**config.mk**
```make
export PLATFORM = asap7
export DESIGN_NAME = ddc_complex_mixer
export DESIGN_NICKNAME = d
export VERILOG_FILES = /design/src/rtl/ddc_complex_mixer.sv
export SDC_FILE = /design/constraint.sdc
export NUM_CORES = 2
export LEC_CHECK = 0
export BUFFER_PORTS_ARGS = -buffer_cell BUFx2_ASAP7_75t_R
export CORE_ASPECT_RATIO = 0.75
export CORE_MARGIN = 1
export CORE_UTILIZATION = 54
export CORNER = BC
export DETAILED_ROUTE_END_ITERATION = 7
export PLACE_DENSITY = 0.73
export SLEW_MARGIN = 20
export SYNTH_ARGS = -nofsm -noshare
export SYNTH_HDL_FRONTEND = slang
export SYNTH_SLANG_ARGS = --single-unit
```
**constraint.sdc**
```tcl
# times in ps, capacitances in fF
create_clock -name clk_i -period 910 [get_ports clk_i]
set_input_delay 45.5 -clock clk_i [delete_from_list [all_inputs] [get_ports clk_i]]
set_output_delay 45.5 -clock clk_i [all_outputs]
set_load 3 [all_outputs]
```
**src/rtl/ddc_complex_mixer.sv**
```systemverilog
// Digital downconversion mixer: real ADC samples times the quadrature LO give baseband I/Q.
// Three-stage multiply/round/saturate pipeline feeding a small FWFT output FIFO. Acceptance
// is credit based: samples in flight plus buffered samples never exceed the FIFO depth, so
// the pipeline never has to stall and no accepted sample is dropped.
module ddc_complex_mixer #(
  parameter int unsigned DATA_WIDTH = 16,
  parameter int unsigned NCO_WIDTH  = 16,
  parameter int unsigned OUT_WIDTH  = 16,
  parameter int unsigned FIFO_DEPTH = 4
) (
  input  logic                  clk_i,
  input  logic                  rst_i,
  input  logic                  enable_i,
  input  logic [DATA_WIDTH-1:0] adc_data_i,
  input  logic                  adc_valid_i,
  input  logic [NCO_WIDTH-1:0]  nco_sine_i,
  input  logic [NCO_WIDTH-1:0]  nco_cosine_i,
  input  logic                  nco_valid_i,
  output logic                  in_ready_o,
  output logic [OUT_WIDTH-1:0]  i_out_o,
  output logic [OUT_WIDTH-1:0]  q_out_o,
  output logic                  out_valid_o,
  input  logic                  out_ready_i,
  input  logic                  clear_stats_i,
  output logic [15:0]           overflow_count_o
);

  localparam int unsigned ProdW = DATA_WIDTH + NCO_WIDTH;
  localparam int unsigned RndW  = ProdW + 1;
  localparam int unsigned Shift = NCO_WIDTH - 1;
  localparam int unsigned ShW   = RndW - Shift;
  localparam int unsigned PtrW  = $clog2(FIFO_DEPTH);
  localparam int unsigned CntW  = PtrW + 1;
  localparam int unsigned UsedW = CntW + 2;

  localparam logic [NCO_WIDTH-1:0] NcoMin = {1'b1, {(NCO_WIDTH-1){1'b0}}};
  localparam logic [NCO_WIDTH-1:0] NcoMax = {1'b0, {(NCO_WIDTH-1){1'b1}}};
  localparam logic [OUT_WIDTH-1:0] OutMin = {1'b1, {(OUT_WIDTH-1){1'b0}}};
  localparam logic [OUT_WIDTH-1:0] OutMax = {1'b0, {(OUT_WIDTH-1){1'b1}}};
  localparam logic [RndW-1:0]      RndHalf = RndW'(1) << (NCO_WIDTH - 2);

  // Round-half-up, shift back to sample scale, then clamp. Bit OUT_WIDTH flags a clamp.
  function automatic logic [OUT_WIDTH:0] round_sat(input logic [ProdW-1:0] prod);
    logic [RndW-1:0]          rnd;
    logic [ShW-1:0]           sh;
    logic [ShW-OUT_WIDTH:0]   hi;
    logic                     fits;
    rnd  = {prod[ProdW-1], prod} + RndHalf;
    sh   = ShW'(rnd >> Shift);
    hi   = sh[ShW-1:OUT_WIDTH-1];
    fits = (&hi) | ~(|hi);
    if (fits) begin
      round_sat = {1'b0, sh[OUT_WIDTH-1:0]};
    end else begin
      round_sat = {1'b1, (sh[ShW-1] ? OutMin : OutMax)};
    end
  endfunction

  // Pipeline state
  logic                  v1_q, v2_q, v3_q;
  logic [DATA_WIDTH-1:0] x1_q;
  logic [NCO_WIDTH-1:0]  c1_q, s1_q;
  logic [ProdW-1:0]      ip2_q, qp2_q;
  logic [OUT_WIDTH-1:0]  i3_q, q3_q;
  logic                  sat3_q;

  // FIFO state
  logic [OUT_WIDTH-1:0] mem_i_q [FIFO_DEPTH];
  logic [OUT_WIDTH-1:0] mem_q_q [FIFO_DEPTH];
  logic [PtrW-1:0]      wr_ptr_q, rd_ptr_q;
  logic [CntW-1:0]      count_q, count_d;
  logic [15:0]          ovf_q, ovf_d;

  logic                 accept, push, pop;
  logic [UsedW-1:0]     used;
  logic [NCO_WIDTH-1:0] s_neg;
  logic [OUT_WIDTH:0]   i_res, q_res;

  // Credit check uses registered occupancy only; out_ready never reaches in_ready.
  assign used       = UsedW'(count_q) + UsedW'(v1_q) + UsedW'(v2_q) + UsedW'(v3_q);
  assign in_ready_o = enable_i & ~rst_i & (used < UsedW'(FIFO_DEPTH));
  assign accept     = adc_valid_i & nco_valid_i & in_ready_o;

  // -(-full_scale) does not fit, so it clamps to +full_scale.
  assign s_neg = (nco_sine_i == NcoMin) ? NcoMax : (~nco_sine_i + NCO_WIDTH'(1));

  assign i_res = round_sat(ip2_q);
  assign q_res = round_sat(qp2_q);

  assign push        = v3_q;
  assign out_valid_o = (count_q != '0);
  assign pop         = out_valid_o & out_ready_i;
  assign i_out_o     = out_valid_o ? mem_i_q[rd_ptr_q] : '0;
  assign q_out_o     = out_valid_o ? mem_q_q[rd_ptr_q] : '0;
  assign overflow_count_o = ovf_q;

  // Stage valids advance every cycle; backpressure is handled by credit alone.
  always_ff @(posedge clk_i) begin
    if (rst_i) begin
      v1_q <= 1'b0;
      v2_q <= 1'b0;
      v3_q <= 1'b0;
    end else begin
      v1_q <= accept;
      v2_q <= v1_q;
      v3_q <= v2_q;
    end
  end

  // Datapath: S1 capture, S2 full-width products, S3 rounded and clamped I/Q.
  always_ff @(posedge clk_i) begin
    if (accept) begin
      x1_q <= adc_data_i;
      c1_q <= nco_cosine_i;
      s1_q <= s_neg;
    end
    if (v1_q) begin
      ip2_q <= ProdW'($signed(x1_q)) * ProdW'($signed(c1_q));
      qp2_q <= ProdW'($signed(x1_q)) * ProdW'($signed(s1_q));
    end
    if (v2_q) begin
      i3_q   <= i_res[OUT_WIDTH-1:0];
      q3_q   <= q_res[OUT_WIDTH-1:0];
      sat3_q <= i_res[OUT_WIDTH] | q_res[OUT_WIDTH];
    end
  end

  // Next-state for FIFO occupancy and the sticky overflow counter.
  always_comb begin
    count_d = count_q;
    if (push && !pop) begin
      count_d = count_q + CntW'(1);
    end else if (!push && pop) begin
      count_d = count_q - CntW'(1);
    end
    ovf_d = ovf_q;
    if (clear_stats_i) begin
      ovf_d = '0;
    end else if (push && sat3_q && (ovf_q != 16'hFFFF)) begin
      ovf_d = ovf_q + 16'd1;
    end
  end

  // FIFO pointers, occupancy and statistics.
  always_ff @(posedge clk_i) begin
    if (rst_i) begin
      wr_ptr_q <= '0;
      rd_ptr_q <= '0;
      count_q  <= '0;
      ovf_q    <= '0;
    end else begin
      if (push) wr_ptr_q <= wr_ptr_q + PtrW'(1);
      if (pop)  rd_ptr_q <= rd_ptr_q + PtrW'(1);
      count_q <= count_d;
      ovf_q   <= ovf_d;
    end
  end

  // FIFO storage; not reset because outputs are gated by out_valid.
  always_ff @(posedge clk_i) begin
    if (push) begin
      mem_i_q[wr_ptr_q] <= i3_q;
      mem_q_q[wr_ptr_q] <= q3_q;
    end
  end

  // Credit accounting must make a push into a full FIFO impossible.
  always_ff @(posedge clk_i) begin
    if (!rst_i) begin
      assert (!(push && (count_q == CntW'(FIFO_DEPTH))));
    end
  end

endmodule

```
==> flow_summary_export.csv <==
group,metric,value,unit
status,status,"completed",
cts,numCtsBuffers,16,
global_routing,grt_pass1_wl,13.9,mm
logic_synthesis,synthTopCellsByCount,"INVx1, NOR2x1, FAx1",
detailed_routing,drt-initial-drc-count,795,
timing,rsz0062_at_grt,"false",
logic_synthesis,netlist.area_leader.share,20.6,%
min_path,min_path_type,"input port to register",
detailed_routing,avgViaCountPerCell,7.04,
global_routing,grt_use_total,10.7,%
cts,cts_tree,"done",
logic_synthesis,yosysMostFrequentCell,"INVx1",
logic_synthesis,ys_warn_count,1,
detailed_routing,wl_m3,4.01,mm
critical_path,criticalPathCategory,"register to register",
logic_synthesis,ys_types,43,
logic_synthesis,ys_top_cells_by_area,"FAx1, DFFHQNx1, NOR2x1",
critical_path,critPathCapture,"ip2_q[30]",
timing,drv_slew,0,
cts,clock_sinks,273,
final_layout,multi_input_comb_area,323,sq um
timing,post-route-min-period,712,ps
global_routing,grt_pass1_vias,28096,
critical_path,crit_path_end_kind,"register",
logic_synthesis,yosys.area_share.simple,24.3,%
cts,clk_pin_slew,15,ps
critical_path,worstSetupStartpoint,"c1_q[2]",
placed_design,port_buffers,104,
detailed_routing,wl_per_cell,1.96,microns
placed_design,gp_congestion,0.584,
logic_synthesis,postSynthCellCount,4009,
cts,worstSkewPairLatency,72,ps
logic_synthesis,ys_ff_latch,273,
detailed_routing,drt-total-wl,8.32,mm
critical_path,r2r-start,"c1_q[2]",
timing,fin_ws,198,ps
detailed_routing,vias,29904,
cts,cts_root_buf,"BUFx8",
logic_synthesis,synth.largest_area_cell,"FAx1",
cts,clk_path_buf_depth,3,
logic_synthesis,netlist_area,458,sq um
final_layout,utilization,55.9,%
cts,h-tree-depth,1,
die,die_w,35.6,microns
final_layout,antenna_cells,0,
final_layout,syn_to_final_growth,2.91,%
logic_synthesis,async_flop_share,0,%
global_routing,grt_max_degree,73,
timing,setup_tns,0,ps
logic_synthesis,synth_comb_area_leader,"simple AND/OR/NAND/NOR gates",
final_layout,n_fill_cell,4394,
final_layout,seq_area,79.7,sq um
critical_path,r2r_end,"ip2_q[30]",
logic_synthesis,syn_avg_cell_area,0.114,sq um
die,dieArea,970,sq um
placed_design,preCtsSetupSlack,197,ps
critical_path,cp.required,970,ps
logic_synthesis,synth_fa_ha_area_share,23.5,%
timing,tightest_slew,234,ps
placed_design,hpwlAfterDp,6.48,mm
critical_path,ff2ff_setup_slack,198,ps
logic_synthesis,synth_nets,4527,
timing,finalHoldViolations,0,
detailed_routing,routed-wl-m4,864,microns
die,core,843,sq um
timing,fmax,1.40,GHz
placed_design,post-place-cells,4146,
job,drv_cap,0,
detailed_routing,drc,0,
global_routing,grt.overflow.total,0,
critical_path,worstPathMaxFanout,20,
logic_synthesis,synthXorXnorAreaFrac,9.21,%
critical_path,cp.arrival,772,ps
logic_synthesis,seq_area_frac_synth,17.4,%
cts,postCtsSetupBuffers,0,
detailed_routing,first_pass_iters,4,
timing,setup_viol,0,
final_layout,drive_gt1_share,29.5,%
detailed_routing,ant_nets,0,
die,initial_core_util,54.3,%
final_layout,finalNetCount,4525,
die,die_h,27.2,microns
die,row_count,93,
critical_path,r2r_cells,19,
critical_path,cp-start-kind,"register",
timing,period_share,78.3,%
timing,slew_headroom,26.9,%
final_layout,stdcell_count,4250,
logic_synthesis,synth_compound_area_share,13.5,%
die,pin_count,105,
min_path,worstHoldStart,"nco_sine_i[11]",
detailed_routing,wl_m2,3.35,mm
timing,clock_skew,8.30,ps
logic_synthesis,synth-main-ff-cell,"DFFHQNx1",
-- worst min path at each step --
stage	endpoint	cells past startpoint	slack, ps
CTS	c1_q[15]	3	0.07
finish	s1_q[11]	4	2
global route	s1_q[11]	4	0.3
floorplan	sat3_q	1	34
global placement	sat3_q	1	35
detailed placement	sat3_q	1	35
-- layout by cell type, fill, tap and decap left out, drive strengths merged, types with 6 or more instances in the layout --
cell type,instances
XNOR2,142
OR2,97
AND2,155
NOR2,538
AND4,15
AO21,89
AO221,8
MAJ,99
OA211,76
BUF,240
XOR2,121
OR5,6
DFFHQN,273
AO22,6
OR4,20
INV,866
OAI21,40
OA21,219
AOI21,77
NAND2,260
AOI22,16
NAND3,8
AND3,52
FA,463
OR3,93
AOI211,6
-- cell type report --
type,instances,area share (%)
Multi-Input combinational cell,2635,68.5
Sequential cell,273,16.9
Inverter,864,8.02
Timing Repair Buffer,217,3.49
Tap cell,233,1.44
Clock buffer,23,1.39
Clock inverter,5,0.260
-- kinds of logic after synthesis --
logic type | count (synthesis)
AO/OA/AOI/OAI | 558
buffers and inverters | 1101
XOR/XNOR | 263
flip-flops | 273
adder cells (fa/ha/maj) | 562
AND/OR/NAND/NOR | 1252
-- worst max-delay path: stages (launching register included) --
cell and delay, ps:
DFFHQNx1 37, BUFx3 30, XOR2x2 37, XNOR2x2 21, NAND2x1 29, AO21x1 30
AOI21x1 38, FAx1 116, FAx1 94, FAx1 38, INVx1 16, FAx1 66
XNOR2x2 36, NOR2x1 11, NAND2x1 14, OA21x2 19, NOR2x1 6, OR3x1 20
OA21x2 14, NOR3x1 10
-- stage by stage --
| stage | area, sq um | hold WS, ps |
|---|---|---|
| 3_5_place_dp | 458 | 34.9 |
| 5_1_grt | 472 | 0.290 |
| 6_report | 472 | 2.36 |
| 4_1_cts | 472 | 0.0679 |
| 3_3_place_gp | 458 | 34.6 |
| 2_1_floorplan | 458 | 33.8 |
-- registers in the layout, summed over array words and instances, names as in the netlist, 16 cells and up, named ones only --
signal and count:
qp2_q 18, overflow_count_o 16, mem_q_q 64, ip2_q 18, x1_q 16, c1_q 16, mem_i_q 64, i3_q 16
q3_q 16, s1_q 16
-- what timing repair did --
action | CTS | global route
resized for setup | 0 | 0
hold endpoints to repair | 48 | 0
hold buffers | 76 | 0
-- metal layers --
| layer | part of all wire, % | global-route usage (%) | vias up |
|---|---|---|---|
| M3 | 48 | 20.9 | 1619 |
| M5 | 1.1 | 0.856 | 0 |
| M4 | 10 | 2.14 | 82 |
| M2 | 40 | 28.1 | 17131 |
| M1 | - | - | 11072 |
| M6 | 0 | 0 | 0 |
| M7 | 0 | 0 | - |
Power is not shown: default switching activity piles up to over one toggle a cycle in this logic, so the estimate is an artifact.
